<file path="src/rtl/operand_packer_if.sv">
// rtl/operand_packer_if.sv - handshake and lane bundle between operand source, packer and adder tree
//
// Purpose: groups the serial input stream, the flush strobe and the packed
// five-lane output bus of operand_packer into one interface.
// Signals:
//   IN_DATA/IN_VALID/IN_READY : serial operand stream into the packer
//   FLUSH                     : close the current partial group
//   A..E                      : packed operand lanes (1st..5th operand)
//   OUT_VALID/OUT_READY       : group handshake towards the adder tree
//   GROUP_CNT                 : real operands in the presented group (1..5)
//   PARTIAL                   : presented group was closed early by FLUSH
// Modports: master = stream source / group sink (testbench side),
//           slave  = the packer itself.
interface operand_packer_if #(
    parameter int WIDTH = 16
);
    logic [WIDTH-1:0] IN_DATA;
    logic             IN_VALID;
    logic             IN_READY;
    logic             FLUSH;
    logic [WIDTH-1:0] A;
    logic [WIDTH-1:0] B;
    logic [WIDTH-1:0] C;
    logic [WIDTH-1:0] D;
    logic [WIDTH-1:0] E;
    logic             OUT_VALID;
    logic             OUT_READY;
    logic [2:0]       GROUP_CNT;
    logic             PARTIAL;

    modport master (
        output IN_DATA, IN_VALID, FLUSH, OUT_READY,
        input  IN_READY, A, B, C, D, E, OUT_VALID, GROUP_CNT, PARTIAL
    );

    modport slave (
        input  IN_DATA, IN_VALID, FLUSH, OUT_READY,
        output IN_READY, A, B, C, D, E, OUT_VALID, GROUP_CNT, PARTIAL
    );
endinterface

</file>
<file path="src/rtl/operand_packer.sv">
// rtl/operand_packer.sv - packs a serial operand stream into five-lane groups for a ternary adder tree
//
// Purpose: collects up to five serial operands into a fill register, then
// moves the group into an output register that drives lanes A..E. A FLUSH
// closes a short group early with the unused lanes zeroed.
// Ports:
//   CLK   : single clock, rising edge
//   RST_N : asynchronous active-low reset
//   bus   : operand_packer_if.slave (stream in, flush, packed group out)
module operand_packer #(
    parameter int WIDTH = 16
) (
    input  logic             CLK,
    input  logic             RST_N,
    operand_packer_if.slave  bus
);

    typedef enum logic [1:0] {
        S_EMPTY      = 2'd0,
        S_FILLING    = 2'd1,
        S_STALL_FULL = 2'd2,
        S_FLUSH_PEND = 2'd3
    } state_t;

    state_t           r_state;
    logic [2:0]       r_fc;
    logic             r_alive;
    logic [WIDTH-1:0] r_fill [5];
    logic [WIDTH-1:0] r_out  [5];
    logic [2:0]       r_cnt;
    logic             r_part;
    logic             r_ovalid;

    state_t           w_state_nxt;
    logic [2:0]       w_fc_nxt;
    logic [WIDTH-1:0] w_fill_nxt [5];
    logic [WIDTH-1:0] w_out_nxt  [5];
    logic [2:0]       w_cnt_nxt;
    logic             w_part_nxt;
    logic             w_ovalid_nxt;

    logic             w_in_ready;
    logic             w_accept;
    logic [2:0]       w_fc_acc;
    logic             w_out_free;
    logic             w_full;
    logic             w_flush_close;
    logic             w_xfer;

    // r_alive holds IN_READY low through reset and releases it on the
    // first clock edge afterwards.
    assign w_in_ready    = r_alive && (r_fc < 3'd5) && (r_state != S_FLUSH_PEND);
    assign w_accept      = bus.IN_VALID && w_in_ready;
    // Fill count including a sample accepted this cycle.
    assign w_fc_acc      = r_fc + {2'b00, w_accept};
    assign w_out_free    = !r_ovalid || bus.OUT_READY;
    assign w_full        = (w_fc_acc == 3'd5);
    // A pending flush keeps asking to close; a new FLUSH only counts when
    // there is at least one operand to close.
    assign w_flush_close = (r_state == S_FLUSH_PEND) || (bus.FLUSH && (w_fc_acc != 3'd0));
    assign w_xfer        = (w_full || w_flush_close) && w_out_free;

    always_ff @(posedge CLK or negedge RST_N) begin
        if (!RST_N) begin
            r_state  <= S_EMPTY;
            r_fc     <= 3'd0;
            r_alive  <= 1'b0;
            r_cnt    <= 3'd0;
            r_part   <= 1'b0;
            r_ovalid <= 1'b0;
            for (int i = 0; i < 5; i++) begin
                r_fill[i] <= '0;
                r_out[i]  <= '0;
            end
        end else begin
            r_state  <= w_state_nxt;
            r_fc     <= w_fc_nxt;
            r_alive  <= 1'b1;
            r_cnt    <= w_cnt_nxt;
            r_part   <= w_part_nxt;
            r_ovalid <= w_ovalid_nxt;
            for (int i = 0; i < 5; i++) begin
                r_fill[i] <= w_fill_nxt[i];
                r_out[i]  <= w_out_nxt[i];
            end
        end
    end

    always_comb begin
        w_state_nxt  = r_state;
        w_fc_nxt     = w_fc_acc;
        w_fill_nxt   = r_fill;
        w_out_nxt    = r_out;
        w_cnt_nxt    = r_cnt;
        w_part_nxt   = r_part;
        w_ovalid_nxt = r_ovalid;

        for (int i = 0; i < 5; i++) begin
            if (w_accept && (r_fc == 3'(i))) begin
                w_fill_nxt[i] = bus.IN_DATA;
            end
        end

        if (w_xfer) begin
            // Lanes past the fill count carry stale data from an earlier
            // group, so they are masked to zero on the way out.
            for (int i = 0; i < 5; i++) begin
                w_out_nxt[i] = (3'(i) < w_fc_acc) ? w_fill_nxt[i] : '0;
            end
            w_cnt_nxt    = w_fc_acc;
            w_part_nxt   = !w_full;
            w_ovalid_nxt = 1'b1;
            w_fc_nxt     = 3'd0;
        end else if (bus.OUT_READY) begin
            w_ovalid_nxt = 1'b0;
        end

        // A full group outranks a flush, so FLUSH with the 5th sample or
        // while stalled full stays a normal full group.
        if (w_xfer) begin
            w_state_nxt = S_EMPTY;
        end else if (w_full) begin
            w_state_nxt = S_STALL_FULL;
        end else if (w_flush_close) begin
            w_state_nxt = S_FLUSH_PEND;
        end else if (w_fc_acc == 3'd0) begin
            w_state_nxt = S_EMPTY;
        end else begin
            w_state_nxt = S_FILLING;
        end
    end

    assign bus.IN_READY  = w_in_ready;
    assign bus.A         = r_out[0];
    assign bus.B         = r_out[1];
    assign bus.C         = r_out[2];
    assign bus.D         = r_out[3];
    assign bus.E         = r_out[4];
    assign bus.GROUP_CNT = r_cnt;
    assign bus.PARTIAL   = r_part;
    assign bus.OUT_VALID = r_ovalid;

endmodule

</file>
<file path="src/flat_wrapper.sv">
// flat-port wrapper written by rule: the top's interface ports become plain ports
module operand_packer_flat 
#(
    parameter int WIDTH = 16
)
  (CLK, RST_N, bus_IN_DATA, bus_IN_VALID, bus_FLUSH, bus_OUT_READY, bus_IN_READY, bus_A, bus_B, bus_C, bus_D, bus_E, bus_OUT_VALID, bus_GROUP_CNT, bus_PARTIAL);
  operand_packer_if #(.WIDTH(WIDTH)) bus_i ();
  input  logic CLK;
  input  logic RST_N;
  input wire logic [$bits(bus_i.IN_DATA)-1:0] bus_IN_DATA;
  input wire logic [$bits(bus_i.IN_VALID)-1:0] bus_IN_VALID;
  input wire logic [$bits(bus_i.FLUSH)-1:0] bus_FLUSH;
  input wire logic [$bits(bus_i.OUT_READY)-1:0] bus_OUT_READY;
  output wire logic [$bits(bus_i.IN_READY)-1:0] bus_IN_READY;
  output wire logic [$bits(bus_i.A)-1:0] bus_A;
  output wire logic [$bits(bus_i.B)-1:0] bus_B;
  output wire logic [$bits(bus_i.C)-1:0] bus_C;
  output wire logic [$bits(bus_i.D)-1:0] bus_D;
  output wire logic [$bits(bus_i.E)-1:0] bus_E;
  output wire logic [$bits(bus_i.OUT_VALID)-1:0] bus_OUT_VALID;
  output wire logic [$bits(bus_i.GROUP_CNT)-1:0] bus_GROUP_CNT;
  output wire logic [$bits(bus_i.PARTIAL)-1:0] bus_PARTIAL;
  assign bus_i.IN_DATA = bus_IN_DATA;
  assign bus_i.IN_VALID = bus_IN_VALID;
  assign bus_i.FLUSH = bus_FLUSH;
  assign bus_i.OUT_READY = bus_OUT_READY;
  assign bus_IN_READY = bus_i.IN_READY;
  assign bus_A = bus_i.A;
  assign bus_B = bus_i.B;
  assign bus_C = bus_i.C;
  assign bus_D = bus_i.D;
  assign bus_E = bus_i.E;
  assign bus_OUT_VALID = bus_i.OUT_VALID;
  assign bus_GROUP_CNT = bus_i.GROUP_CNT;
  assign bus_PARTIAL = bus_i.PARTIAL;
  operand_packer #(.WIDTH(WIDTH)) u_core (.CLK(CLK), .RST_N(RST_N), .bus(bus_i));
endmodule
</file>
<file path="config.mk">
export PLATFORM = ihp-sg13g2
export DESIGN_NAME = operand_packer_flat
export DESIGN_NICKNAME = d
export VERILOG_FILES = /design/src/rtl/operand_packer_if.sv /design/src/rtl/operand_packer.sv /design/src/flat_wrapper.sv
export SDC_FILE = /design/constraint.sdc
export NUM_CORES = 1
export LEC_CHECK = 0
export BUFFER_PORTS_ARGS = -buffer_cell sg13g2_buf_4
export CAP_MARGIN = 5
export CORE_ASPECT_RATIO = 0.8
export CORE_UTILIZATION = 50
export CTS_CLUSTER_DIAMETER = 30
export CTS_CLUSTER_SIZE = 5
export DETAILED_ROUTE_END_ITERATION = 16
export GPL_ROUTABILITY_DRIVEN = 1
export GPL_TIMING_DRIVEN = 1
export PLACE_DENSITY = 0.73
export SYNTH_ARGS = -nofsm -noshare
export SYNTH_HDL_FRONTEND = slang
export SYNTH_SLANG_ARGS = --single-unit
</file>
<file path="constraint.sdc">
create_clock -name CLK -period 1.3 [get_ports CLK]
set_input_delay 0.195 -clock CLK [delete_from_list [all_inputs] [get_ports CLK]]
set_output_delay 0.195 -clock CLK [all_outputs]
set_load 0.01 [all_outputs]
</file>
-- Word level (Yosys, flattened, before mapping)
Cells that the tools add are included.
- input port bits: 21
- logic and storage cells: 66
- flip-flop bits (word level): 171
- output and inout port bits: 86
- eq/ne operators: 7
- multiplexer cells: 17
- add/subtract/negate cells: 1
- reductions and logical operators: 19
- magnitude comparators: 6
- operators by type and width (cell ; count):
    $mux W16 ; 10
    $logic_and A1 B1 Y1 ; 10
    $eq A3 B2 Y1 const B ; 2
    $eq A3 B3 Y1 const B ; 2
    $logic_not A3 Y1 ; 2
    $lt A1 B3 Y1 const A ; 2
    $lt A2 B3 Y1 const A ; 2
    $mux W2 ; 3
    $add A3 B1 Y3 ; 1
    $eq A3 B1 Y1 const B ; 1
    $logic_or A1 B1 Y1 ; 3
    $lt A3 B3 Y1 const A ; 1
    $lt A3 B3 Y1 const B ; 1
    $mux W1 ; 3
    $mux W3 ; 1
    $reduce_bool A3 Y1 ; 1
    $eq A2 B2 Y1 const B ; 1
    $logic_not A1 Y1 ; 2
    $ne A2 B2 Y1 const B ; 1
    $reduce_bool A2 Y1 ; 1

-- Depth between registers and ports, before layout
Gate-level depths: netlist of run 1.
- word-level depth: 11
- mapped depth: 10
- gate-level depth less buffers: 5

-- Worst setup path after synthesis of run 1
Ideal clock, no wire load.
- kind: register to register
- start: reg u_core.r_fc[0]
- end: reg u_core.r_out, in the netlist u_core.bus.A[10]
- clock period less this slack: 1.139 ns
- cell stages (with the launch flop): 9
- slack: 0.161 ns
- data arrival time: 1.018 ns
- required time: 1.179 ns
- setup time: 0.121 ns
- path buffers: 3
- cell sequence: dfrbpq_1 -> buf_16 -> or2_1 -> nor4_2 -> buf_4 -> buf_8 -> mux2_1 -> nand3b_1 -> o21ai_1
- RTL lines (what ; line ; RTL):
    start: declaration ; operand_packer.sv:26 ; logic [2:0] r_fc;
    start signal: assignment ; operand_packer.sv:77 ; r_fc <= w_fc_nxt;
    end signal: indexed assignment ; operand_packer.sv:84 ; r_out[i] <= w_out_nxt[i];
    end: declaration ; operand_packer.sv:29 ; logic [WIDTH-1:0] r_out [5];

-- Final worst setup path of run 1
- start: reg u_core.r_state[0]
- end: reg u_core.r_out, in the netlist u_core.bus.D[0]
- word-level cells in the longest chain between the ends: 9
- elaborated cells on any way between the ends: 15
- classes of those cells: add/sub (1); order compare (1); eq/ne (3); mux (2); reduce/logical (8)
- RTL lines (what ; line ; RTL):
    start: declaration ; operand_packer.sv:25 ; state_t r_state;
    start signal: assignment ; operand_packer.sv:76 ; r_state <= w_state_nxt;
    parallel branches: the longest is 9 deep, another holds $add A3 B1 Y3 ; n/a ;
Several ways; the timed one is not identified.
A chain may end at the register's enable or synchronous reset.

==> flow_summary.json, run 1 <==
{
  "grt-ovfl-total": 0,
  "switchingPower_mw": 4.32,
  "initial_core_util_pct": 51.9,
  "hold_depth": 2,
  "ys_types": 31,
  "syn-cell-area_um2": 13100,
  "drv_slew": 0,
  "ys_seq_area_share_pct": 64.0,
  "avgRoutedWirePerCell_um": 29.9,
  "cts_tree": "built",
  "cts_hold_buf": 0,
  "synth_warnings": 1,
  "taps": 0,
  "finalSetupViolCount": 0,
  "dp.cells": 754,
  "cp_common_cell": "buf_8",
  "grt_first_pass_wirelength_um": 39100,
  "fp-row-count": 37,
  "globalplace.congestion": 0.490,
  "viasPerCell": 6.13,
  "layout_commonest_cell": "dfrbpq_1",
  "nFillCells": 1067,
  "postSynthAreaPerCell_um2": 22.6,
  "grt_pass1_vias": 5548,
  "die_x_um": 216,
  "cap_violations": 0,
  "p_leak_nw": 677,
  "layout_common_cells": "166 x dfrbpq_1, 114 x buf_4, 84 x buf_1",
  "dr.pass1.iters": 4,
  "drtIter0Drc": 242,
  "syn-num-nets": 599,
  "timing.final.ws_setup_ns": 0.0284,
  "irDropWorstVdd_mv": 16.5,
  "drv_fanout": 1,
  "ios": 107,
  "p_int_mw": 16.1,
  "p_comb_share_pct": 22.4,
  "relSlewSlack_pct": 90.8,
  "synth_cells": 578,
  "finalCritPeriodShare_pct": 97.8,
  "num_vias": 5164,
  "critPathArrivalTime_ns": 1.50,
  "area_growth_syn_to_layout_pct": 30.8,
  "dp_hpwl_um": 18400,
  "p_clk_share_pct": 26.4,
  "cp.required_ns": 1.53,
  "grt_usage_pct": 8.80,
  "totalWireLength_um": 25200,
  "die-area_um2": 38800,
  "powerDensity_nw_per_um2": 1190,
  "grt_setup_unrepaired": "yes",
  "crit_path_start_kind": "register",
  "total_power_mw": 20.4,
  "hold_slack_ns": 0.0477,
  "cts_buffers": 49,
  "finalNonFillerCells": 842,
  "grt_max_degree": 17,
  "worstSkewPairLatency_ns": 0.38,
  "fin_area_um2": 17100,
  "drive_gt1_share_pct": 28.0,
  "ant_nets": 0,
  "htree_levels": 5,
  "violations": "fanout limit",
  "hold_path.class": "input pin to register",
  "seq_power_share_pct": 51.2,
  "timing.fmax_mhz": 786,
  "portBuffers": 106,
  "period_minus_slack_ns": 1.27,
  "worstMarginPinSlew_ns": 0.231,
  "outcome": "finished, violations left",
  "place_area_um2": 15200,
  "slowest_stage": "dfrbpq_1",
  "num_antenna_cells": 0,
  "die_h_um": 180,
  "antenna_found_initial": 0,
  "clock-sinks": 171,
  "synthFlopType": "dfrbpq_1",
  "clk_pin_slew_ns": 0.03,
  "path_class": "register to register",
  "finalHoldViolations": 0,
  "cp_max_fo": 8,
  "netSwitchingFraction_pct": 21.2,
  "cts_max_path_buffers": 3,
  "critPathCaptureType": "register",
  "reg2reg_depth": 10,
  "worstPathCellList": "and2_2, o21ai_1, a221oi_1, buf_2, buf_8, buf_8, buf_8, buf_4, nand2_1, o21ai_1",
  "ys_ff_latch": 171,
  "clockRootBuffer": "buf_8",
  "core_area_um2": 25200,
  "place_ws_ns": -0.143,
  "layout.nets": 854,
  "slowest_delay_ns": 0.19,
  "skew_ns": 0.0213,
  "drcViolationCount": 0
}
==> per-stage QoR <==
| step | util [%] | TNS (ns) |
|---|---|---|
| global route | 67.8 | -0.246 |
| detailed placement | 60.0 | -0.994 |
| CTS | 66.7 | 0 |
| finish | 67.8 | 0 |
| global placement | 60.0 | 0 |
| floorplan | - | 0 |
==> flip-flops by register name, summed over array words and instances, names as in the netlist, 3 cells and up <==
signal	cells
u_core.bus.A	16
u_core.bus.E	16
u_core.r_fill	80
u_core.bus.GROUP_CNT	3
u_core.r_fc	3
u_core.bus.B	16
u_core.bus.D	16
u_core.bus.C	16
==> final timing paths <==
check / startpoint / to / slack [ns]
worst max-delay path: u_core.r_state[0] / u_core.bus.D[0] / 0.03
worst min-delay path: bus_IN_DATA[13] / u_core.r_fill[29] / 0.05
worst max register to register: u_core.r_state[0] / u_core.bus.D[0] / 0.03
worst min register to register: u_core.bus.B[2] / u_core.bus.B[2] / 0.28
max in group asynchronous: RST_N / u_core.bus.B[8] / 0.80
min in group asynchronous: RST_N / u_core.r_fill[23] / 0.18
==> Yosys cell counts, types with 2 or more instances <==
| cell type | number | area [µm²] |
|---|---|---|
| a221oi_1 | 2 | 29.0 |
| nor2_2 | 2 | 21.8 |
| a21oi_1 | 3 | 27.2 |
| nor2_1 | 9 | 65.3 |
| buf_8 | 5 | 118 |
| a21o_1 | 19 | 241 |
| nor3_1 | 2 | 18.1 |
| and2_1 | 18 | 163 |
| nand3b_1 | 16 | 203 |
| mux2_1 | 82 | 1490 |
| buf_16 | 3 | 136 |
| or2_1 | 3 | 27.2 |
| inv_1 | 20 | 109 |
| a22oi_1 | 17 | 184 |
| nand2_1 | 84 | 610 |
| buf_1 | 4 | 29.0 |
| nor3_2 | 2 | 32.7 |
| o21ai_1 | 72 | 653 |
| nor4_2 | 2 | 43.5 |
| dfrbpq_1 | 171 | 8380 |
| buf_4 | 21 | 305 |
| nand2b_1 | 3 | 27.2 |
| buf_2 | 10 | 90.7 |
==> cell families (layout without fill, tap and decap cells) <==
family                 count (synthesis)  in the layout  synth area share [%]
multiplexers                          82             82                  11.4
buffers and inverters                 63            327                  6.02
AND/OR/NAND/NOR                      148            148                  9.90
flip-flops                           171            171                  64.0
other                                  1              1                0.0554
AO/OA/AOI/OAI                        113            113                  8.67
==> power by group through the flow <==
stage | clock (mW) | sequential (mW) | combinational, mW
finish | 5.37 | 10.4 | 4.57
global route | 5.62 | 10.6 | 5.02
CTS | 5.38 | 10.4 | 4.39
detailed placement | 0 | 10.5 | 4.26
global placement | 0 | 10.4 | 4.15
floorplan | 0 | 10.3 | 2.30
==> routing by layer <==
metal	wire length (µm)	track usage (%)	vias up	part of all wire, %
Metal1	-	-	2640	-
Metal2	12900	20.7	2438	51
Metal3	11900	15.1	86	47
Metal4	398	0.0115	0	1.6
Metal5	0	0	-	0
==> worst max-delay path, delay by kind of cell, from the launching register on <==
family | cells | cell delay, ns
DFF | 1 | 0.19
buffers and inverters | 5 | 0.48
and+or+nand+nor | 2 | 0.20
AOI/OAI and AO/OA | 3 | 0.29
==> layout make-up <==
type                            count  area (µm²)  share of cell area (%)
Sequential cell                   171        8390                    49.0
Multi-Input combinational cell    343        3950                    23.1
Timing Repair Buffer              247        3100                    18.1
Clock buffer                       49        1500                    8.78
Inverter                           20         111                   0.646
Clock inverter                     11        59.9                   0.350
Tie cell                            1        7.26                  0.0424
==> timing repair <==
action | 4_1_cts | 5_1_grt
setup endpoints to repair | 21 | 77
pin swaps | 4 | 11
resized for setup | 11 | 33
setup buffers | 8 | 22
(Power assumes the default switching activity.)
==> inputs of run 2 (changes only) <==
==> constraint.sdc (replaced) <==
create_clock -name CLK -period 1.3 [get_ports CLK]
set_input_delay 0.065 -clock CLK [delete_from_list [all_inputs] [get_ports CLK]]
set_output_delay 0.065 -clock CLK [all_outputs]
set_load 0.01 [all_outputs]
==> run 2 against run 1 <==
The flow still finishes with violations (fanout limit). First-iteration DRC count decreased by 9.9%. Fmax increased by 1.6%. Non-clock buffer count decreased by 9. Critical path type unchanged. Sequential share of layout area increased by 0.20 points. Via count decreased by 3.0%. Clock skew decreased by 0.015 ns. Cell area decreased by 0.43%. Die area unchanged. Clock-buffer cell count unchanged. Worst setup slack improved by 0.019 ns.
==> flow_summary.json, run 2 (synthesis gave the netlist of run 1 again) <==
{
  "clk_pin_slew_ns": 0.03,
  "viasPerCell": 6.01,
  "layout_commonest_cell": "dfrbpq_1",
  "dp_hpwl_um": 18400,
  "largest_register": "u_core.r_fill",
  "timing.fmax_mhz": 799,
  "crit_path_start_kind": "register",
  "ios": 107,
  "skew_ns": 0.00661,
  "place_area_um2": 15000,
  "grt_max_degree": 17,
  "cts_buffers": 49,
  "core_area_um2": 25200,
  "avgRoutedWirePerCell_um": 29.4,
  "worstMarginPinSlew_ns": 0.228,
  "grt-ovfl-total": 0,
  "cp.required_ns": 1.55,
  "timing.final.ws_setup_ns": 0.0478,
  "layout_common_cells": "167 x dfrbpq_1, 112 x buf_4, 84 x nand2_1",
  "drtIter0Drc": 218,
  "fin_area_um2": 17000,
  "violations": "fanout limit",
  "num_vias": 5010,
  "finalCritPeriodShare_pct": 96.3,
  "clock-sinks": 171,
  "num_antenna_cells": 0,
  "p_leak_nw": 673,
  "grt_first_pass_wirelength_um": 37700,
  "cts_tree": "built",
  "totalWireLength_um": 24500,
  "htree_levels": 5,
  "drv_fanout": 1,
  "critPathArrivalTime_ns": 1.50,
  "drv_slew": 0,
  "finalSetupViolCount": 0,
  "taps": 0,
  "die-area_um2": 38800,
  "die_x_um": 216,
  "initial_core_util_pct": 51.9,
  "fp-row-count": 37,
  "grt_usage_pct": 8.54,
  "layout.nets": 845,
  "antenna_found_initial": 0,
  "powerDensity_nw_per_um2": 1180,
  "largest_reg_flops": 80,
  "hold_path.class": "input pin to async pin",
  "place_ws_ns": -0.0374,
  "critPathCaptureType": "register",
  "grt_pass1_vias": 5396,
  "clockRootBuffer": "buf_8",
  "total_power_mw": 20.1,
  "outcome": "finished, violations left",
  "irDropWorstVdd_mv": 22.4,
  "cp_max_fo": 6,
  "portBuffers": 106,
  "drcViolationCount": 0,
  "finish.utilization_pct": 67.5,
  "period_minus_slack_ns": 1.25,
  "finalHoldViolations": 0,
  "dr.pass1.iters": 4,
  "cap_violations": 0,
  "cts_max_path_buffers": 3,
  "ant_nets": 0,
  "totalNegativeSetupSlack_ns": 0,
  "path_class": "register to register",
  "area_growth_syn_to_layout_pct": 30.2,
  "drive_gt1_share_pct": 26.5,
  "globalplace.congestion": 0.496,
  "worstSkewPairLatency_ns": 0.37,
  "relSlewSlack_pct": 90.9,
  "die_h_um": 180
}
-- run 2: changes by cell type in the layout (fill, tap and decap cells not counted), moves of 2 or more --
cell           before  now
buf_4             114  112
buf_8              60   52
nand2_2             4    1
buf_2              22   25
dlygate4sd3_1       0   18
nand2_1            81   84
buf_1              84   64
-- run 2: repair_timing --
item | 4_1_cts | 5_1_grt
resized for setup | 2 | 25
setup buffers | 3 | 10
pin swaps | 2 | 10
hold endpoints to repair | 100 | 0
hold buffers | 18 | 0
setup endpoints to repair | 30 | 91
-- run 2: cell type report --
cell class | count | area [µm²]
inverter | 20 | 109
fill | 1098 | 8190
tie | 1 | 7.26
clock buffer | 49 | 1500
clock inverter | 11 | 59.9
multi-input combinational | 343 | 3920
sequential | 171 | 8380
timing repair buffer | 238 | 3060
-- run 2: critical path: stages, from the launching register on --
cell and delay, ns:
dfrbpq_2 0.21, buf_8 0.09, inv_1 0.04, buf_2 0.09
nand4_1 0.21, buf_8 0.14, buf_1 0.09, mux2_1 0.16
a21o_1 0.11
-- run 2: power by group --
| part | switching [mW] | total [mW] | internal [mW] |
|---|---|---|---|
| sequential | 0.565 | 10.4 | 9.88 |
| combinational | 1.97 | 4.28 | 2.31 |
| clock | 1.66 | 5.34 | 3.67 |
-- run 2: worst paths after layout --
path	from	endpoint	slack [ns]	cells after the start
min in group CLK	bus_IN_VALID	u_core.r_fc[0]	0.17	5
max in group asynchronous	RST_N	u_core.bus.C[2]	0.85	4
worst max register to register	u_core.r_fc[0]	u_core.bus.E[5]	0.05	8
worst min-delay path	RST_N	u_core.bus.GROUP_CNT[0]	0.01	2
worst min register to register	u_core.bus.B[10]	u_core.bus.B[10]	0.28	2
worst max-delay path	u_core.r_fc[0]	u_core.bus.E[5]	0.05	8
-- run 2: per-stage QoR --
stage	hold slack [ns]	cells
2_1_floorplan	0.162	578
3_3_place_gp	0.275	742
3_5_place_dp	0.279	742
4_1_cts	0.0105	823
5_1_grt	0.0134	833
6_report	0.00957	833
-- run 2: per-layer routing --
metal	up-vias	track usage (%)	routed length, µm
Metal1	2613	-	-
Metal5	-	0	0
Metal3	49	15.0	11700
Metal4	0	0	184
Metal2	2348	19.6	12600
